This design was run with a modified .lib file in place of the original IHP SG13G2 PDK's. Gate delays, capacitances and power were changed (see the excerpt below), so these are not the results of the original IHP SG13G2. The PDK's .lef, .gds and wire RC files are unchanged.

[src/rtl/pattern_scan_pkg.sv]
// Shared types and default parameters for the serial pattern scanner.
package pattern_scan_pkg;

  localparam int unsigned DEF_WORD_W  = 32;
  localparam int unsigned DEF_PAT_LEN = 3;
  localparam logic [2:0]  DEF_PATTERN = 3'b110;
  localparam int unsigned DEF_CNT_W   = 6;

  typedef enum logic [1:0] {
    IDLE,
    SHIFT,
    DONE
  } scan_state_e;

endpackage

[src/rtl/pat_window_det.sv]
// Sliding PAT_LEN-bit window with a seen-bit counter; flags a match on the shift
// that completes PATTERN once enough bits of the current word have arrived.
module pat_window_det
  import pattern_scan_pkg::*;
#(
  parameter int unsigned          PAT_LEN = DEF_PAT_LEN,
  parameter logic [PAT_LEN-1:0]   PATTERN = PAT_LEN'(DEF_PATTERN)
) (
  input  logic clk,
  input  logic rstn,
  input  logic clr,
  input  logic shift_en,
  input  logic bit_in,
  output logic hit
);

  localparam int unsigned SEEN_W = $clog2(PAT_LEN + 1);

  logic [PAT_LEN-1:0] win_q;
  logic [PAT_LEN-1:0] win_d;
  logic [SEEN_W-1:0]  seen_q;
  logic               full;

  // Truncating cast keeps this valid for PAT_LEN == 1.
  always_comb begin
    win_d = PAT_LEN'({win_q, bit_in});
    full  = (seen_q >= SEEN_W'(PAT_LEN - 1));
    hit   = shift_en && full && (win_d == PATTERN);
  end

  always_ff @(posedge clk or negedge rstn) begin
    if (!rstn) begin
      win_q  <= '0;
      seen_q <= '0;
    end else if (clr) begin
      win_q  <= '0;
      seen_q <= '0;
    end else if (shift_en) begin
      win_q <= win_d;
      if (seen_q != SEEN_W'(PAT_LEN))
        seen_q <= seen_q + SEEN_W'(1);
    end
  end

endmodule

[src/rtl/pattern_scan_ctrl.sv]
// Accepts a parallel word, serialises it MSB first through the pattern window
// and reports per-bit hits plus a saturating per-word match count.
module pattern_scan_ctrl
  import pattern_scan_pkg::*;
#(
  parameter int unsigned        WORD_W  = DEF_WORD_W,
  parameter int unsigned        PAT_LEN = DEF_PAT_LEN,
  parameter logic [PAT_LEN-1:0] PATTERN = PAT_LEN'(DEF_PATTERN),
  parameter int unsigned        CNT_W   = DEF_CNT_W
) (
  input  logic              clk,
  input  logic              rstn,
  input  logic [WORD_W-1:0] word_in,
  input  logic              word_valid,
  output logic              word_ready,
  output logic              ser_bit,
  output logic              det_hit,
  output logic [CNT_W-1:0]  match_cnt,
  output logic              busy,
  output logic              done
);

  localparam int unsigned IDX_W = $clog2(WORD_W + 1);

  scan_state_e       state_q;
  scan_state_e       state_d;
  logic              live_q;
  logic [WORD_W-1:0] word_q;
  logic [IDX_W-1:0]  idx_q;
  logic [CNT_W-1:0]  cnt_q;
  logic              hit_q;
  logic              xfer;
  logic              shift_en;
  logic              hit;

  always_comb begin
    state_d    = state_q;
    word_ready = 1'b0;
    busy       = 1'b0;
    done       = 1'b0;
    ser_bit    = 1'b0;
    xfer       = 1'b0;
    shift_en   = 1'b0;
    case (state_q)
      IDLE: begin
        // live_q holds ready low until the first edge after reset release.
        word_ready = live_q;
        xfer       = word_valid && live_q;
        if (xfer)
          state_d = SHIFT;
      end
      SHIFT: begin
        busy     = 1'b1;
        shift_en = 1'b1;
        ser_bit  = word_q[WORD_W-1];
        if (idx_q == IDX_W'(WORD_W - 1))
          state_d = DONE;
      end
      DONE: begin
        busy    = 1'b1;
        done    = 1'b1;
        state_d = IDLE;
      end
      default: state_d = IDLE;
    endcase
  end

  always_ff @(posedge clk or negedge rstn) begin
    if (!rstn) begin
      state_q <= IDLE;
      live_q  <= 1'b0;
    end else begin
      state_q <= state_d;
      live_q  <= 1'b1;
    end
  end

  always_ff @(posedge clk or negedge rstn) begin
    if (!rstn) begin
      word_q <= '0;
      idx_q  <= '0;
      cnt_q  <= '0;
      hit_q  <= 1'b0;
    end else begin
      hit_q <= hit;
      if (xfer) begin
        word_q <= word_in;
        idx_q  <= '0;
        cnt_q  <= '0;
      end else if (shift_en) begin
        word_q <= word_q << 1;
        idx_q  <= idx_q + IDX_W'(1);
        if (hit && (cnt_q != '1))
          cnt_q <= cnt_q + CNT_W'(1);
      end
    end
  end

  pat_window_det #(
    .PAT_LEN (PAT_LEN),
    .PATTERN (PATTERN)
  ) u_det (
    .clk      (clk),
    .rstn     (rstn),
    .clr      (xfer),
    .shift_en (shift_en),
    .bit_in   (word_q[WORD_W-1]),
    .hit      (hit)
  );

  assign det_hit   = hit_q;
  assign match_cnt = cnt_q;

endmodule
[config.mk]
export PLATFORM = ihp-sg13g2
export DESIGN_NAME = pattern_scan_ctrl
export DESIGN_NICKNAME = d
export VERILOG_FILES = /design/src/rtl/pattern_scan_pkg.sv /design/src/rtl/pat_window_det.sv /design/src/rtl/pattern_scan_ctrl.sv
export SDC_FILE = /design/constraint.sdc
export NUM_CORES = 1
export LEC_CHECK = 0
export BUFFER_PORTS_ARGS = -buffer_cell sg13g2_buf_2
export CELL_PAD_IN_SITES_DETAIL_PLACEMENT = 1
export CELL_PAD_IN_SITES_GLOBAL_PLACEMENT = 1
export CORE_UTILIZATION = 47
export CTS_CLUSTER_SIZE = 7
export DETAILED_ROUTE_END_ITERATION = 6
export LIB_FILES = /design/modified/sg13g2_stdcell_typ_1p20V_25C.lib
export PLACE_DENSITY = 0.95
export SETUP_SLACK_MARGIN = 0.5
export SYNTH_ARGS = -nofsm -noshare
export SYNTH_HDL_FRONTEND = slang
export SYNTH_SLANG_ARGS = --single-unit
[constraint.sdc]
create_clock -name clk -period 2.8 [get_ports clk]
set_input_delay 0.56 -clock clk [delete_from_list [all_inputs] [get_ports clk]]
set_output_delay 0.56 -clock clk [all_outputs]
set_load 0.01 [all_outputs]
[ihp-sg13g2_excerpts/config.mk]
# Some lines of ihp-sg13g2/config.mk
# The design's config.mk overrides what is set with ?=.
export DONT_USE_CELLS += \
sg13g2_lgcp_1 \
sg13g2_sighold \
sg13g2_slgcp_1 \
sg13g2_dfrbp_2
export MIN_ROUTING_LAYER    ?= Metal2
export MAX_ROUTING_LAYER    ?= Metal5
[ihp-sg13g2_excerpts/tech.lef]
# Some lines of ihp-sg13g2/lef/sg13g2_tech.lef
LAYER Metal2
  TYPE ROUTING ;
  DIRECTION VERTICAL ;
  PITCH 0.48 ;
  WIDTH 0.20 ;
END Metal2
LAYER Metal3
  TYPE ROUTING ;
  DIRECTION HORIZONTAL ;
  PITCH 0.42 ;
  WIDTH 0.20 ;
END Metal3
LAYER Metal4
  TYPE ROUTING ;
  DIRECTION VERTICAL ;
  PITCH 0.48 ;
  WIDTH 0.20 ;
END Metal4
LAYER Metal5
  TYPE ROUTING ;
  DIRECTION HORIZONTAL ;
  PITCH 0.42 ;
  WIDTH 0.20 ;
END Metal5
# Some lines of ihp-sg13g2/lef/sg13g2_stdcell.lef
SITE CoreSite
  CLASS CORE ;
  SIZE 0.48 BY 3.78 ;
END CoreSite
[ihp-sg13g2_excerpts/setRC.tcl]
# Some lines of ihp-sg13g2/setRC.tcl
# Resistance in kohm and capacitance in pF, per um of wire. Final timing uses extracted values instead.
set_layer_rc -layer Metal2 -resistance 2.53519E-03 -capacitance 1.69121E-04
set_layer_rc -layer Metal3 -resistance 1.54329E-03 -capacitance 1.82832E-04
set_layer_rc -layer Metal4 -resistance 6.31424E-04 -capacitance 1.66454E-04
set_layer_rc -layer Metal5 -resistance 6.84051E-04 -capacitance 8.57431E-05
set_wire_rc -signal -resistance 2.07259E-03 -capacitance 1.73072E-04
set_wire_rc -clock -resistance 2.48603E-03 -capacitance 1.44812E-04
[ihp-sg13g2_excerpts/modified/cells.lib]
/* Modified .lib (not the original IHP SG13G2 values) */
/* An excerpt, not the whole library; the values are the modified ones that the flow read. It holds,
   for a selection of cell families, the type with the most total area after synthesis of the first
   run. It also covers part of the worst setup path after layout of the first run. Delay tables are
   given for some arcs of that path, cut to the rows and columns near its slews and loads. The other
   tables are samples, cut to their first index points. Other cells, attributes and tables are
   omitted. */
/* /design/modified/sg13g2_stdcell_typ_1p20V_25C.lib (modified) */
library (sg13g2_stdcell_typ_1p20V_25C) {
  delay_model : table_lookup;
  capacitive_load_unit (1,pf);
  leakage_power_unit : "1pW";
  time_unit : "1ns";
  voltage_unit : "1V";
  nom_voltage : 1.2;
  power_lut_template (POWER_7x7ds1) {
    variable_1 : input_transition_time;
    variable_2 : total_output_net_capacitance;
  }
  lu_table_template (TIMING_DELAY_7x7ds1) {
    variable_1 : input_net_transition;
    variable_2 : total_output_net_capacitance;
  }
  power_lut_template (passive_POWER_7x1ds1) {
    variable_1 : input_transition_time;
  }
  cell (sg13g2_a22oi_1) {
    area : 10.8486;
    cell_leakage_power : 186.079;
    pin (Y) {
      direction : "output";
      function : "!((A1*A2)+(B1*B2))";
      timing () {
        related_pin : "A1";
        timing_sense : negative_unate;
        timing_type : combinational;
        cell_rise (TIMING_DELAY_7x7ds1) {
          index_1 ("0.0186, 0.0966");
          index_2 ("0.001, 0.0234");
          values ( \
            "0.0567791, 0.194827", \
            "0.0861294, 0.229799" \
          );
        }
      }
      internal_power () {
        related_pin : "B2";
        rise_power (POWER_7x7ds1) {
          index_1 ("0.0186, 0.0966, 0.174");
          index_2 ("0.001, 0.0234");
          values ( \
            "0.00388742, 0.0042545", \
            "0.00348961, 0.00391481", \
            "0.00356833, 0.00388565" \
          );
        }
      }
    }
    pin (A1) {
      direction : "input";
      capacitance : 0.00235874;
      rise_capacitance : 0.00234123;
      fall_capacitance : 0.00237625;
    }
    pin (A2) {
      direction : "input";
      capacitance : 0.00235272;
      rise_capacitance : 0.00239177;
      fall_capacitance : 0.00231369;
    }
    pin (B1) {
      direction : "input";
      capacitance : 0.00230878;
      rise_capacitance : 0.00241304;
      fall_capacitance : 0.00220453;
    }
    pin (B2) {
      direction : "input";
      capacitance : 0.0022917;
      rise_capacitance : 0.00233988;
      fall_capacitance : 0.00224352;
    }
  }
  cell (sg13g2_and2_1) {
    area : 9.072;
    cell_leakage_power : 151.371;
    pin (X) {
      direction : "output";
      function : "(A*B)";
      timing () {
        related_pin : "A";
        timing_sense : positive_unate;
        timing_type : combinational;
        cell_rise (TIMING_DELAY_7x7ds1) {
          index_1 ("0.0186, 0.0966");
          index_2 ("0.001, 0.0234");
          values ( \
            "0.08022, 0.163449", \
            "0.11917, 0.203576" \
          );
        }
      }
    }
    pin (A) {
      direction : "input";
      capacitance : 0.0029748;
      rise_capacitance : 0.00297691;
      fall_capacitance : 0.00297267;
    }
    pin (B) {
      direction : "input";
      capacitance : 0.00296726;
      rise_capacitance : 0.00302971;
      fall_capacitance : 0.00290481;
    }
  }
  cell (sg13g2_buf_1) {
    area : 7.2576;
    pin (X) {
      direction : "output";
      function : "A";
      timing () {
        related_pin : "A";
        timing_sense : positive_unate;
        timing_type : combinational;
        cell_rise (TIMING_DELAY_7x7ds1) {
          index_1 ("0.0966, 0.174, 0.3294, 0.6408");
          index_2 ("0.0234, 0.039");
          values ( \
            "0.211904, 0.273882", \
            "0.242506, 0.304367", \
            "0.28784, 0.349584", \
            "0.353591, 0.414806" \
          );
        }
      }
    }
    pin (A) {
      direction : "input";
      capacitance : 0.00217285;
      rise_capacitance : 0.00220102;
      fall_capacitance : 0.00214469;
    }
  }
  cell (sg13g2_buf_2) {
    area : 9.072;
    cell_leakage_power : 304.996;
    pin (X) {
      direction : "output";
      function : "A";
    }
    pin (A) {
      direction : "input";
      capacitance : 0.00251449;
      rise_capacitance : 0.00255648;
      fall_capacitance : 0.0024725;
    }
  }
  cell (sg13g2_dfrbpq_1) {
    area : 48.9888;
    cell_leakage_power : 668.776;
    pin (Q) {
      direction : "output";
      function : "IQ";
      timing () {
        related_pin : "CLK";
        timing_sense : non_unate;
        timing_type : rising_edge;
        cell_fall (TIMING_DELAY_7x7ds1) {
          index_1 ("0.0186, 0.0966, 0.174");
          index_2 ("0.001, 0.0234");
          values ( \
            "0.172799, 0.234212", \
            "0.214921, 0.276475", \
            "0.243238, 0.30476" \
          );
        }
      }
    }
    pin (CLK) {
      direction : "input";
      capacitance : 0.00252041;
      rise_capacitance : 0.00270211;
      fall_capacitance : 0.00230842;
      internal_power () {
        rise_power (passive_POWER_7x1ds1) {
          index_1 ("0.0186, 0.0966");
          values ( \
            "0.0141399, 0.0136454" \
          );
        }
      }
    }
    pin (D) {
      direction : "input";
      capacitance : 0.00129185;
      rise_capacitance : 0.00128267;
      fall_capacitance : 0.00130105;
    }
    pin (RESET_B) {
      direction : "input";
      capacitance : 0.00462886;
      rise_capacitance : 0.0046379;
      fall_capacitance : 0.00462133;
    }
    ff (IQ,IQN) {
      clear : "RESET_B'";
      clocked_on : "CLK";
      next_state : "D";
    }
  }
  cell (sg13g2_inv_1) {
    area : 5.4432;
    cell_leakage_power : 102.065;
    pin (Y) {
      direction : "output";
      function : "!(A)";
      timing () {
        related_pin : "A";
        timing_sense : negative_unate;
        timing_type : combinational;
        cell_rise (TIMING_DELAY_7x7ds1) {
          index_1 ("0.0186, 0.0966, 0.174");
          index_2 ("0.001, 0.0234");
          values ( \
            "0.0345487, 0.142627", \
            "0.0669201, 0.213997", \
            "0.0830916, 0.27053" \
          );
        }
      }
    }
    pin (A) {
      direction : "input";
      capacitance : 0.00223661;
      rise_capacitance : 0.00227698;
      fall_capacitance : 0.00219625;
    }
  }
  cell (sg13g2_nand2_1) {
    area : 7.2576;
    pin (Y) {
      direction : "output";
      function : "!(A*B)";
      timing () {
        related_pin : "B";
        timing_sense : negative_unate;
        timing_type : combinational;
        cell_rise (TIMING_DELAY_7x7ds1) {
          index_1 ("0.174, 0.3294, 0.6408, 1.263");
          index_2 ("0.001, 0.0234");
          values ( \
            "0.0784661, 0.200039", \
            "0.100022, 0.264598", \
            "0.126445, 0.358718", \
            "0.156038, 0.480714" \
          );
        }
      }
    }
    pin (A) {
      direction : "input";
      capacitance : 0.00300137;
      rise_capacitance : 0.00304475;
      fall_capacitance : 0.00295799;
    }
    pin (B) {
      direction : "input";
      capacitance : 0.00309724;
      rise_capacitance : 0.00321987;
      fall_capacitance : 0.00297461;
    }
  }
  cell (sg13g2_nand3_1) {
    area : 9.072;
    cell_leakage_power : 129.905;
    pin (Y) {
      direction : "output";
      function : "!(A*B*C)";
      timing () {
        related_pin : "C";
        timing_sense : negative_unate;
        timing_type : combinational;
        cell_fall (TIMING_DELAY_7x7ds1) {
          index_1 ("0.0966, 0.174, 0.3294");
          index_2 ("0.0234, 0.039");
          values ( \
            "0.266278, 0.377457", \
            "0.297718, 0.410362", \
            "0.351561, 0.470694" \
          );
        }
      }
    }
    pin (A) {
      direction : "input";
      capacitance : 0.00299496;
      rise_capacitance : 0.00303237;
      fall_capacitance : 0.00295755;
    }
    pin (B) {
      direction : "input";
      capacitance : 0.00312987;
      rise_capacitance : 0.00323951;
      fall_capacitance : 0.00302023;
    }
    pin (C) {
      direction : "input";
      capacitance : 0.00309834;
      rise_capacitance : 0.00322426;
      fall_capacitance : 0.00297241;
    }
  }
  cell (sg13g2_nor2_1) {
    area : 7.2576;
    cell_leakage_power : 139.311;
    pin (Y) {
      direction : "output";
      function : "!(A+B)";
      timing () {
        related_pin : "A";
        timing_sense : negative_unate;
        timing_type : combinational;
        cell_rise (TIMING_DELAY_7x7ds1) {
          index_1 ("0.0186, 0.0966");
          index_2 ("0.001, 0.0234, 0.039");
          values ( \
            "0.049079, 0.202313, 0.307354", \
            "0.0767644, 0.238727, 0.344122" \
          );
        }
      }
    }
    pin (A) {
      direction : "input";
      capacitance : 0.00282783;
      rise_capacitance : 0.00280133;
      fall_capacitance : 0.00285434;
    }
    pin (B) {
      direction : "input";
      capacitance : 0.00271473;
      rise_capacitance : 0.00278328;
      fall_capacitance : 0.00264617;
    }
  }
  cell (sg13g2_o21ai_1) {
    area : 9.072;
    cell_leakage_power : 241.882;
    pin (Y) {
      direction : "output";
      function : "!((A1+A2)*B1)";
      timing () {
        related_pin : "A2";
        timing_sense : negative_unate;
        timing_type : combinational;
        cell_fall (TIMING_DELAY_7x7ds1) {
          index_1 ("0.0966, 0.174, 0.3294");
          index_2 ("0.001, 0.0234");
          values ( \
            "0.0694478, 0.187303", \
            "0.0835511, 0.219394", \
            "0.100235, 0.271072" \
          );
        }
      }
      internal_power () {
        related_pin : "B1";
        rise_power (POWER_7x7ds1) {
          index_1 ("0.0186, 0.0966");
          index_2 ("0.001, 0.0234, 0.039");
          values ( \
            "0.00193328, 0.00251954, 0.00251084", \
            "0.0017582, 0.0022501, 0.00229459" \
          );
        }
      }
    }
    pin (A1) {
      direction : "input";
      capacitance : 0.0028321;
      rise_capacitance : 0.00290991;
      fall_capacitance : 0.00275429;
    }
    pin (A2) {
      direction : "input";
      capacitance : 0.0028061;
      rise_capacitance : 0.00296313;
      fall_capacitance : 0.00264907;
    }
    pin (B1) {
      direction : "input";
      capacitance : 0.00269609;
      rise_capacitance : 0.00277168;
      fall_capacitance : 0.0026205;
    }
  }
  cell (sg13g2_or3_1) {
    area : 12.7008;
    cell_leakage_power : 157.281;
    pin (X) {
      direction : "output";
      function : "(A+B+C)";
      timing () {
        related_pin : "A";
        timing_sense : positive_unate;
        timing_type : combinational;
        cell_rise (TIMING_DELAY_7x7ds1) {
          index_1 ("0.0186, 0.0966");
          index_2 ("0.001, 0.0234");
          values ( \
            "0.0877967, 0.179788", \
            "0.143401, 0.235929" \
          );
        }
      }
    }
    pin (A) {
      direction : "input";
      capacitance : 0.00197161;
      rise_capacitance : 0.00197966;
      fall_capacitance : 0.00196358;
    }
    pin (B) {
      direction : "input";
      capacitance : 0.001921;
      rise_capacitance : 0.00194893;
      fall_capacitance : 0.00189307;
    }
    pin (C) {
      direction : "input";
      capacitance : 0.00182634;
      rise_capacitance : 0.00189954;
      fall_capacitance : 0.00175315;
    }
  }
  cell (sg13g2_tiehi) {
    area : 7.2576;
    cell_leakage_power : 108.003;
    pin (L_HI) {
      direction : "output";
      function : "1";
    }
  }
  cell (sg13g2_xnor2_1) {
    area : 14.5152;
    cell_leakage_power : 397.325;
    pin (Y) {
      direction : "output";
      function : "!(A^B)";
      timing () {
        related_pin : "A";
        timing_sense : non_unate;
        timing_type : combinational;
        cell_rise (TIMING_DELAY_7x7ds1) {
          index_1 ("0.0186, 0.0966");
          index_2 ("0.001, 0.0234");
          values ( \
            "0.0848579, 0.290807", \
            "0.127823, 0.340989" \
          );
        }
      }
    }
    pin (A) {
      direction : "input";
      capacitance : 0.00489096;
      rise_capacitance : 0.00491983;
      fall_capacitance : 0.00486208;
    }
    pin (B) {
      direction : "input";
      capacitance : 0.00442683;
      rise_capacitance : 0.00444536;
      fall_capacitance : 0.0044083;
    }
  }
}
Results with the modified .lib:
* Word-level counts from Yosys, hierarchy flattened
Cells that the tools add are included.
** Word-level totals
- Word-level logic and storage cells :: 53
- Output and inout port bits :: 11
- Bits of input ports :: 35
- Register bits :: 52
** Operators by class
- Multiplexer cells :: 21
- $lt $le $gt $ge :: 1
- Reductions and logical operators :: 12
- $add $sub $neg :: 3
- Equality and inequality tests :: 8
** Operator list (count)
- 32-bit 2-to-1 mux :: 2
- 6-bit 2-to-1 mux :: 5
- 2-bit 2-to-1 mux :: 7
- 6-bit by 1-bit adder with 6-bit output, second input constant :: 2
- 6-bit by 5-bit == test with 1-bit output, second input constant :: 1
- 1-bit 2-to-1 mux :: 6
- 2-bit != test, second input constant :: 3
- 6-bit != test, second input constant :: 1
- 2-bit AND reduction :: 3
- 2-bit nonzero test :: 3
- 1-bit logical AND :: 4
- 2-bit one-hot mux with 2 select lines :: 1
- 3-bit == test, second input constant :: 1
- 2-bit by 1-bit adder with 2-bit output, second input constant :: 1
- 2-bit by 1-bit == test with 1-bit output, second input constant :: 1
- 2-bit == test, second input constant :: 1
- 2-bit greater-or-equal comparator, second input constant :: 1
- 2-bit zero test :: 1
- 2-bit OR reduction :: 1

* Depth between registers and ports, before layout
Gate-level depths: netlist of the first run.
- Depth in word-level cells :: 8
- Depth in mapped cells :: 6
- Depth with buffers taken out :: 4

* By module
From an unflattened synthesis of the first run, not the netlist that was laid out.
** Unflattened totals
- Cell total of the unflattened synthesis :: 234
- Area total of the unflattened synthesis :: 4213.7 um2
** Modules (own cells, without submodules)
- pattern_scan_ctrl :: cells each 216, area an instance 3885.3 um2, times used 1, seq. area each 2351.5 um2
- pat_window_det :: cells each 18, area an instance 328.4 um2, times used 1, seq. area each 196.0 um2

* Least setup slack after synthesis of the first run
OpenSTA, ideal clock, no wires.
- Path type :: register to output
- Start :: register state_q[0]
- End :: output busy
- Cell stages (with the launch flop) :: 5
- Setup slack :: 1351 ps
- Arrival :: 889 ps
- Path through :: dfrbpq_1 -> nor2b_1 -> buf_1 -> buf_1 -> or2_1
** On the way
- Word-level cells in the longest chain between the ends :: 3
- Elaborated cells between the ends (all ways) :: 4
- Classes of those cells :: 2 x eq/ne; 1 x mux; 1 x reduce/logical
** Ends and longest elaborated chain
- start, declared :: line pattern_scan_ctrl.sv:25 : scan_state_e state_q;
- start signal, assigned :: line pattern_scan_ctrl.sv:73 : state_q <= state_d;
- 2-bit by 1-bit == test with 1-bit output or 2-bit == test (tied branches) :: line pattern_scan_ctrl.sv:44 : case (state_q)
- 2-bit OR reduction (no source line) *
- 1-bit 2-to-1 mux * :: line pattern_scan_ctrl.sv:44
- end, declared :: line pattern_scan_ctrl.sv:19 : output logic busy,
Mark *: on every way between the ends. The rest lies on a longest branch, timed or not.

* Final worst setup path of the first run
- Start :: register state_q[0]
- End :: register word_q[24]
** On the way
- Word-level cells in the longest chain between the ends :: 3
- Elaborated cells between the ends (all ways) :: 6
- Classes of those cells :: 1 x eq/ne; 3 x mux; 2 x reduce/logical
** Ends and longest elaborated chain
- 2-bit by 1-bit == test with 1-bit output or 2-bit zero test (tied branches) :: line pattern_scan_ctrl.sv:44
- 1-bit 2-to-1 mux :: line pattern_scan_ctrl.sv:44
- 2-bit nonzero test (no source line) or 32-bit 2-to-1 mux (tied branches)
- end signal, assigned :: line pattern_scan_ctrl.sv:87 : word_q <= word_in;
- end signal, assigned :: line pattern_scan_ctrl.sv:91 : word_q <= word_q << 1;
- end, declared :: line pattern_scan_ctrl.sv:28 : logic [WORD_W-1:0] word_q;
Parallel ways exist; a longest one is shown, timed or not.
A chain may end at the register's enable or synchronous reset.

* The excerpt's cells in the synthesized netlist of the first run
** Cells by type
- dfrbpq_1 :: count 52, area of all instances 2547.4 um2
- o21ai_1 :: count 36, area of all instances 326.6 um2
- a22oi_1 :: count 30, area of all instances 325.5 um2
- inv_1 :: count 37, area of all instances 201.4 um2
- nor2_1 :: count 11, area of all instances 79.8 um2
- buf_2 :: count 6, area of all instances 54.4 um2
- nand3_1 :: count 6, area of all instances 54.4 um2
- buf_1 :: count 7, area of all instances 50.8 um2
- nand2_1 :: count 6, area of all instances 43.5 um2
- and2_1 :: count 4, area of all instances 36.3 um2
- xnor2_1 :: count 2, area of all instances 29.0 um2
- or3_1 :: count 1, area of all instances 12.7 um2
- tiehi :: count 1, area of all instances 7.3 um2
- other types (12) :: count 35, area of all instances 384.7 um2
- all cells :: count 234, area of all instances 4153.8 um2

* Cell delays on the worst setup path of the routed design of the first run
Loads are pin plus wire capacitance. Wire resistance can move a delay away from a plain table lookup.
** Launch
- Path type :: register to register
- Clock arrival at the launching flip-flop :: 0.3412 ns
** Arc by arc
- dfrbpq_1 :: arc CLK -> Q, edge in and out rise -> fall, input wire delay 0.0000 ns, input slew 0.0646 ns, fanout 4, output load 0.0140 pF, cell delay 0.2332 ns
- nor2_1 :: arc A -> Y, edge in and out fall -> rise, input wire delay 0.0001 ns, input slew 0.0572 ns, fanout 3, output load 0.0142 pF, cell delay 0.1554 ns
- nand3_1 :: arc C -> Y, edge in and out rise -> fall, input wire delay 0.0001 ns, input slew 0.1568 ns, fanout 8, output load 0.0348 pF, cell delay 0.3724 ns
- nand2_1 :: arc B -> Y, edge in and out fall -> rise, input wire delay 0.0004 ns, input slew 0.3601 ns, fanout 3, output load 0.0112 pF, cell delay 0.1806 ns
- buf_1 :: arc A -> X, edge in and out rise -> rise, input wire delay 0.0001 ns, input slew 0.1388 ns, fanout 8, output load 0.0336 pF, cell delay 0.2687 ns
- buf_1 :: arc A -> X, edge in and out rise -> rise, input wire delay 0.0005 ns, input slew 0.2028 ns, fanout 8, output load 0.0356 pF, cell delay 0.2990 ns
- o21ai_1 :: arc A2 -> Y, edge in and out rise -> fall, input wire delay 0.0001 ns, input slew 0.2144 ns, fanout 1, output load 0.0063 pF, cell delay 0.1220 ns
** End of the path
- Arrival :: 1.9738 ns
- Required time :: 3.0076 ns
- Setup slack :: 1.0339 ns

Results with the modified .lib:
==> results.py, run 1 <==
metrics = {
    "status": {
        "outcome": "complete, no violations",
    },
    "floorplanning": {
        "io_pins": 46,
        "die-area_sq_mm": 0.0166,
        "fp.coreArea_sq_mm": 0.00849,
        "start_util": 0.489,
        "rows": 24,
        "die_x_um": 129,
        "nWellTaps": 0,
        "die_y_um": 129,
    },
    "timing": {
        "hold_viol": 0,
        "tns_ns": 0,
        "max_slew_margin": 0.836,
        "layout_setup_ws_ns": 1.03,
        "drv_fanout": 0,
        "fin_skew_ns": 0.00774,
        "setup_viol_count_final": 0,
        "fmax_mhz": 566,
        "min_period_over_period": 0.631,
        "worst_pin_slew_ns": 0.410,
        "drv_slew": 0,
        "min_period_ns": 1.77,
        "rsz0062_at_grt": "no",
    },
    "clock_tree": {
        "hold_buffers": 0,
        "clk_latency_ns": 0.35,
        "ctsHtreeMaxLevel": 3,
        "cts_buffer_depth": 2,
        "clkTransAtPathRegs_ns": 0.07,
        "root_buffer": "buf_4",
        "clock-sinks": 52,
        "tritoncts": "built",
        "ctsResizeCount": 0,
        "cts_setup_buffers": 0,
        "cts_made_buffers": 9,
    },
    "synth": {
        "synth_area_per_cell_sq_um": 17.8,
        "synth_common_cells": "dfrbpq_1, inv_1, o21ai_1",
        "synth_area_sq_mm": 0.00415,
        "ys_seq_area_frac": 0.613,
        "yosysWarnings": 1,
        "synth_top_cell_area_share": 0.613,
        "synth.most_common_cell": "dfrbpq_1",
        "synth_area_leaders": "dfrbpq_1, o21ai_1, a22oi_1",
        "synthFlopType": "dfrbpq_1",
        "synthCells": 234,
        "synth_seq_cells": 52,
        "synth.largest_area_cell": "dfrbpq_1",
        "ys_types": 25,
        "synth_nets": 269,
    },
    "cells_and_area": {
        "design_area_sq_mm": 0.00481,
        "seqCellArea_sq_mm": 0.00255,
        "num-nets-final": 338,
        "nFillCells": 575,
        "final_cells": 305,
        "multi_input_area_sq_mm": 0.00128,
        "post_route_cells_drive_above_1_share": 0.193,
        "area_growth_syn_to_layout_pct": 15.7,
        "diodes": 0,
        "final_util": 0.566,
    },
    "pwr": {
        "p_leak_uw": 0.390,
        "power.density_mw_per_mm2": 558,
        "ir_worst_vdd_uv": 4680,
    },
    "grt": {
        "grt_pass1_wl_um": 13100,
        "grt_pass1_vias": 1988,
        "grt_max_degree": 9,
        "grt_overflow_total": 0,
        "grt_usage": 0.0725,
        "antenna_found_initial": 0,
    },
    "critical_path": {
        "r2r-end": "word_q[24]",
        "required_ns": 3.01,
        "reg2reg_from": "state_q[0]",
        "critPathCaptureType": "register",
        "arrival_ns": 1.97,
        "ff2ff_setup_slack_ns": 1.03,
        "start_kind": "register",
        "worst-r2r-cell-count": 6,
        "crit_type": "register to register",
        "worstPathMaxFanout": 8,
    },
    "drt": {
        "drt_iter0_drc": 138,
        "drt-pass1-iter-count": 4,
        "wl_per_cell_um": 27.2,
        "wirelength_um": 8290,
        "postRouteAntennaNets": 0,
        "vias": 1909,
        "via_per_inst": 6.26,
        "drc_errors": 0,
    },
    "placed_design": {
        "dp_hpwl_um": 6580,
        "numPortBuffers": 45,
        "placed_cells": 292,
        "place_ws_ns": 0.782,
        "gp_congestion": 0.466,
        "placedInstanceArea_sq_mm": 0.00464,
    },
    "worst_hold_path": {
        "hold_path.class": "register to register",
        "hold-path-endpoint": "state_q[1]",
        "hp-start": "idx_q[5]",
        "hold_depth": 1,
    },
    "job": {
        "drv_cap": 0,
    },
}
-- placed cells by master, fill, tap and decap left out --
cell type  netlist  layout
a22oi_1         30      30
tiehi            1       1
nor2_1          11      11
and3_1           1       1
buf_4            1       9
dfrbpq_1        52      52
buf_2            6      49
buf_1            7      27
nor3_1           6       6
or2_1            1       1
o21ai_1         36      36
a221oi_1         3       3
or3_1            1       1
nand3_1          6       6
nand4_1          2       2
and4_1           2       2
a21o_1           4       4
nand2b_1         3       3
inv_1           37      37
and2_1           4       4
nor2b_1          3       3
nor4_2           1       1
nand2_1          6       6
xnor2_1          2       2
a21oi_1          8       8
-- registers in the layout, indices dropped and copies added, names as in the netlist --
register	cells
state_q	2
word_q	32
match_cnt	6
live_q	1
det_hit	1
u_det.win_q	2
idx_q	6
u_det.seen_q	2
-- stage by stage --
stage,power (uW),hold WS [ns]
floorplan,2200,0.285
global placement,2350,0.309
detailed placement,2400,0.308
CTS,2690,0.330
global route,2810,0.358
finish,2680,0.326
-- layout make-up --
class                   count  share of cell area
flip-flops and latches     52               0.530
multi-input cells         130               0.266
repair buffers             72               0.126
inverters                  37              0.0419
clock buffers              13              0.0347
tie cells                   1             0.00151
-- layer usage --
layer	vias up	wire length [um]	track usage
Metal1	982	-	-
Metal2	885	4950	0.213
Metal3	42	3100	0.0902
Metal4	0	244	0.00230
Metal5	-	0	0
-- power breakdown --
group,switching (uW),internal [uW]
registers,101,1750
clock network,145,160
logic,267,254
-- cells by family (layout without fill, tap and decap cells) --
kind of cell           count (synthesis)  in the layout  synth area share
AO/OA/AOI/OAI                         81             81             0.197
XOR/XNOR                               2              2           0.00699
buffers and inverters                 51            122            0.0773
flip-flops                            52             52             0.613
other                                  1              1           0.00175
AND/OR/NAND/NOR                       47             47             0.104
-- critical path, stage by stage (launching register included) --
cell,delay [ns]
dfrbpq_1,0.23
nor2_1,0.16
nand3_1,0.37
nand2_1,0.18
buf_1,0.27
buf_1,0.30
o21ai_1,0.12
-- worst max path at each step --
stage          startpoint    endpoint  slack (ns)
6_report       state_q[0]  word_q[24]        1.03
5_1_grt        state_q[0]  word_q[24]        0.86
4_1_cts        state_q[0]  word_q[24]        1.04
3_5_place_dp   word_valid  word_q[24]        0.78
3_3_place_gp   word_valid  word_q[22]        0.94
2_1_floorplan  state_q[0]        busy        1.35
(Power assumes the default switching activity.)
==> run 2: changes to the inputs <==
Settings changed: CORE_UTILIZATION 47 to 40, PLACE_DENSITY 0.95 to 0.89.
Clock period 2.8 ns to 1.6 ns, I/O delays scaled along.
Results with the modified .lib:
==> results.py, run 2 (synthesis results as in run 1) <==
metrics = {
    "status": {
        "outcome": "complete, no violations",
    },
    "drt": {
        "wirelength_metal2_um": 5610,
        "wl_per_cell_um": 30.3,
        "drt_iter0_drc": 145,
        "drt-pass1-iter-count": 4,
        "dr_wl_metal4_um": 389,
        "vias": 2071,
        "drc_errors": 0,
        "wirelength_um": 9870,
        "postRouteAntennaNets": 0,
        "wl_metal3_um": 3870,
        "via_per_inst": 6.35,
    },
    "cells_and_area": {
        "post_route_cells_drive_above_1_share": 0.344,
        "area_growth_syn_to_layout_pct": 27.1,
        "num-nets-final": 359,
        "layout_commonest_cell": "buf_2",
        "diodes": 0,
        "largest_register_ffs": 32,
        "design_area_sq_mm": 0.00528,
        "largest_register": "word_q",
        "layout_common_cells": "buf_2, dfrbpq_1, inv_1",
    },
    "timing": {
        "fin_skew_ns": 0.00781,
        "min_period_ns": 1.43,
        "hold_viol": 0,
        "rsz0062_at_grt": "yes",
        "drv_fanout": 0,
        "drv_slew": 0,
        "worst_pin_slew_ns": 0.266,
        "fmax_mhz": 701,
        "tns_ns": 0,
        "setup_viol_count_final": 0,
        "max_slew_margin": 0.894,
        "min_period_over_period": 0.892,
    },
    "pwr": {
        "switchingPower_uw": 1020,
        "clkPwrFrac": 0.109,
        "p_int_uw": 4040,
        "switching_share": 0.201,
        "power.density_mw_per_mm2": 958,
        "seqPwrFrac": 0.644,
        "combPwrFrac": 0.246,
        "p_leak_uw": 0.515,
        "ir_worst_vdd_uv": 5070,
    },
    "critical_path": {
        "ff2ff_setup_slack_ns": 0.18,
        "max_stage_delay_ns": 0.24,
        "path_cells": "nand2b_1 -> buf_2 -> nor2_2 -> buf_2",
        "start_kind": "register",
        "crit_type": "register to output pin",
        "critPathCaptureType": "output pin",
        "cpMaxStageDelayCell": "dfrbpq_2",
        "arrival_ns": 1.11,
        "critPathMostFrequentCell": "buf_2",
        "required_ns": 1.28,
        "worstPathMaxFanout": 4,
    },
    "placed_design": {
        "numPortBuffers": 45,
        "placedInstanceArea_sq_mm": 0.00470,
        "dp_hpwl_um": 6500,
        "gp_congestion": 0.496,
    },
    "clock_tree": {
        "clk_latency_ns": 0.35,
        "clkTransAtPathRegs_ns": 0.07,
        "cts_made_buffers": 9,
        "root_buffer": "buf_4",
        "tritoncts": "built",
        "cts_buffer_depth": 2,
        "clock-sinks": 52,
        "ctsHtreeMaxLevel": 3,
    },
    "floorplanning": {
        "fp.coreArea_sq_mm": 0.00995,
        "io_pins": 46,
        "nWellTaps": 0,
        "die-area_sq_mm": 0.0187,
        "die_x_um": 137,
        "rows": 26,
        "start_util": 0.417,
        "die_y_um": 137,
    },
    "grt": {
        "antenna_found_initial": 0,
        "grt_pass1_vias": 2185,
        "grt_overflow_total": 0,
        "grt_pass1_wl_um": 14400,
        "grt_usage": 0.0675,
        "grt_max_degree": 9,
    },
    "job": {
        "drv_cap": 0,
    },
    "worst_hold_path": {
        "hold_path.class": "input port to register",
    },
}
-- run 2: cell count changes in the layout (fill, tap and decap cells not counted), sizes merged --
| cell | before | now |
|---|---|---|
| buf | 85 | 106 |
-- run 2: layout make-up --
class / count / area, sq um
clock buffers: 13 / 167
fillers: 668 / 4670
inverters: 37 / 201
multi-input cells: 130 / 1340
flip-flops and latches: 52 / 2560
tie cells: 1 / 7.26
repair buffers: 93 / 1000
-- run 2: critical path: cells and delay by family (launching register included) --
| family | cells | cell delay (ns) |
|---|---|---|
| flops | 1 | 0.24 |
| buf+inv | 2 | 0.30 |
| simple gates | 2 | 0.22 |
-- run 2: power by group through the flow --
stage / clock, uW / combinational, uW / sequential [uW]
detailed placement: 0 / 914 / 3290
global route: 606 / 1370 / 3290
floorplan: 0 / 640 / 3240
CTS: 556 / 1110 / 3240
finish: 553 / 1240 / 3260
global placement: 0 / 860 / 3270
-- run 2: worst paths after layout --
path                                end  depth (start not counted)        start
max in group asynchronous     word_q[4]                          3         rstn
setup / recovery                ser_bit                          4   state_q[1]
setup reg to reg              word_q[1]                          8   state_q[1]
hold / removal               word_q[18]                          3  word_in[18]
hold reg to reg              state_q[1]                          1     idx_q[5]
min in group asynchronous  match_cnt[2]                          1         rstn
-- run 2: metrics by stage --
stage	setup WS (ns)	utilization	std cells	hold WS, ns	total power (uW)
after floorplan	0.499	-	234	0.285	3880
after global placement	0.280	0.472	294	0.300	4130
after detailed placement	0.191	0.472	294	0.313	4200
after CTS	0.178	0.517	319	0.182	4910
after global routing	0.0769	0.530	326	0.169	5270
final	0.173	0.530	326	0.187	5060
-- run 2: what timing repair did --
| item | in CTS | in global routing |
|---|---|---|
| pin swaps | 11 | 6 |
| gates resized for setup | 38 | 18 |
| endpoints found under the setup margin | 53 | 60 |
| setup buffers | 12 | 7 |
| hold buffers | 0 | 0 |
-- run 2: per-layer routing --
metal | share of wire | GRT usage | up-vias
Metal1 | - | - | 1030
Metal2 | 0.57 | 0.186 | 982
Metal3 | 0.39 | 0.0955 | 59
Metal4 | 0.039 | 0 | 0
Metal5 | 0 | 0 | -
==> run 3: changes to the inputs <==
Settings changed: CORE_ASPECT_RATIO set to 0.6, CORE_MARGIN set to 18, HOLD_SLACK_MARGIN set to 0.15.
Results with the modified .lib:
==> results.py, run 3 (synthesis results as in run 1) <==
metrics = {
    "status": {
        "outcome": "complete, no violations",
    },
    "clock_tree": {
        "clk_latency_ns": 0.36,
        "cts_made_buffers": 9,
        "tritoncts": "built",
        "root_buffer": "buf_4",
        "clock-sinks": 52,
        "cts_buffer_depth": 2,
        "ctsHtreeMaxLevel": 3,
        "hold_buffers": 0,
        "clkTransAtPathRegs_ns": 0.08,
    },
    "timing": {
        "hold_viol": 0,
        "drv_fanout": 0,
        "min_period_over_period": 0.916,
        "fmax_mhz": 682,
        "setup_viol_count_final": 0,
        "min_period_ns": 1.47,
        "fin_skew_ns": 0.00841,
        "worst_pin_slew_ns": 0.332,
        "max_slew_margin": 0.868,
        "tns_ns": 0,
        "rsz0062_at_grt": "yes",
        "drv_slew": 0,
    },
    "critical_path": {
        "reg2reg_from": "state_q[1]",
        "worst-r2r-cell-count": 6,
        "critPathCaptureType": "register",
        "arrival_ns": 1.68,
        "start_kind": "register",
        "r2r-end": "match_cnt[2]",
        "required_ns": 1.81,
        "crit_type": "register to register",
        "worstPathMaxFanout": 7,
        "ff2ff_setup_slack_ns": 0.13,
        "crit_start": "state_q[1]",
    },
    "grt": {
        "grt_pass1_vias": 2149,
        "grt_overflow_total": 0,
        "grt_max_degree": 9,
        "antenna_found_initial": 0,
        "grt_usage": 0.0725,
        "grt_pass1_wl_um": 15000,
    },
    "drt": {
        "dr_wl_metal4_um": 200,
        "drt_iter0_drc": 107,
        "via_per_inst": 6.28,
        "wirelength_um": 10300,
        "drt-pass1-iter-count": 5,
        "vias": 2052,
        "wl_per_cell_um": 31.5,
        "drc_errors": 0,
        "wirelength_metal2_um": 5520,
        "wl_metal3_um": 4580,
        "postRouteAntennaNets": 0,
    },
    "floorplanning": {
        "die_x_um": 168,
        "die_y_um": 115,
        "start_util": 0.419,
        "io_pins": 46,
        "rows": 20,
        "fp.coreArea_sq_mm": 0.00991,
        "die-area_sq_mm": 0.0193,
        "nWellTaps": 0,
    },
    "cells_and_area": {
        "post_route_cells_drive_above_1_share": 0.318,
        "layout_common_cells": "buf_2, dfrbpq_1, inv_1",
        "area_growth_syn_to_layout_pct": 30.4,
        "num-nets-final": 360,
        "final_util": 0.547,
        "largest_register_ffs": 32,
        "largest_register": "word_q",
        "layout_commonest_cell": "buf_2",
        "diodes": 0,
    },
    "placed_design": {
        "dp_hpwl_um": 6930,
        "numPortBuffers": 45,
        "gp_congestion": 0.496,
    },
    "pwr": {
        "power.density_mw_per_mm2": 938,
        "ir_worst_vdd_uv": 13900,
        "p_leak_uw": 0.507,
    },
    "worst_hold_path": {
        "hp-start": "word_valid",
        "hold-path-endpoint": "u_det.seen_q[0]",
        "hold_depth": 2,
        "hold_path.class": "input port to register",
    },
    "job": {
        "drv_cap": 0,
    },
}
[run 3: cell count changes in the layout (fill, tap and decap cells not counted), moves of 2 or more]
cell,change
nor3_1,+4
nor3_2,-4
nor2_1,+2
buf_16,+3
buf_4,-5
buf_2,-6
buf_8,+6
nor2_2,-2
buf_1,+3
[run 3: critical path: stages, from the launching register on]
cell      delay (ns)
dfrbpq_2        0.24
nand2b_2        0.15
buf_2           0.19
nor4_2          0.23
buf_2           0.23
and2_1          0.17
a221oi_1        0.11
[run 3: power breakdown]
part	total (uW)	switching (uW)	internal, uW
combinational	1250	561	692
sequential	3270	187	3080
clock	559	278	281
[run 3: final cells by class]
| type | count | area [sq um] |
|---|---|---|
| Inverter | 37 | 201 |
| Multi-Input combinational cell | 130 | 1310 |
| Clock buffer | 13 | 167 |
| Sequential cell | 52 | 2560 |
| Fill cell | 655 | 4490 |
| Timing Repair Buffer | 94 | 1170 |
| Tie cell | 1 | 7.26 |
[run 3: stage by stage]
stage	instances	hold WS [ns]	cell area, sq um	total power [uW]	worst slack (ns)
after detailed placement	293	0.316	4730	4230	0.183
after global routing	327	0.151	5420	5300	0.0789
after CTS	321	0.162	5240	4960	0.178
after floorplan	234	0.285	4190	3880	0.499
final	327	0.184	5420	5080	0.134
after global placement	293	0.298	4730	4150	0.257
[run 3: worst max-delay path by stage]
stage / end / slack, ns / cells past startpoint
after global routing: match_cnt[2] / 0.08 / 6
after global placement: match_cnt[4] / 0.26 / 4
final: match_cnt[2] / 0.13 / 6
after detailed placement: word_q[25] / 0.18 / 6
after CTS: ser_bit / 0.18 / 4
after floorplan: match_cnt[4] / 0.50 / 5
[run 3: repair_timing]
item / 4_1_cts / 5_1_grt
setup endpoints to repair: 55 / 59
setup buffers: 15 / 6
pin swaps: 23 / 4
cloned: 0 / 0
gates resized for setup: 42 / 15
[run 3: metal layers]
metal   vias up  part of all wire  global-route usage
Metal1     1031                 -                   -
Metal2      984              0.54               0.181
Metal3       37              0.44               0.118
Metal4        0             0.019                   0
Metal5        -                 0                   0
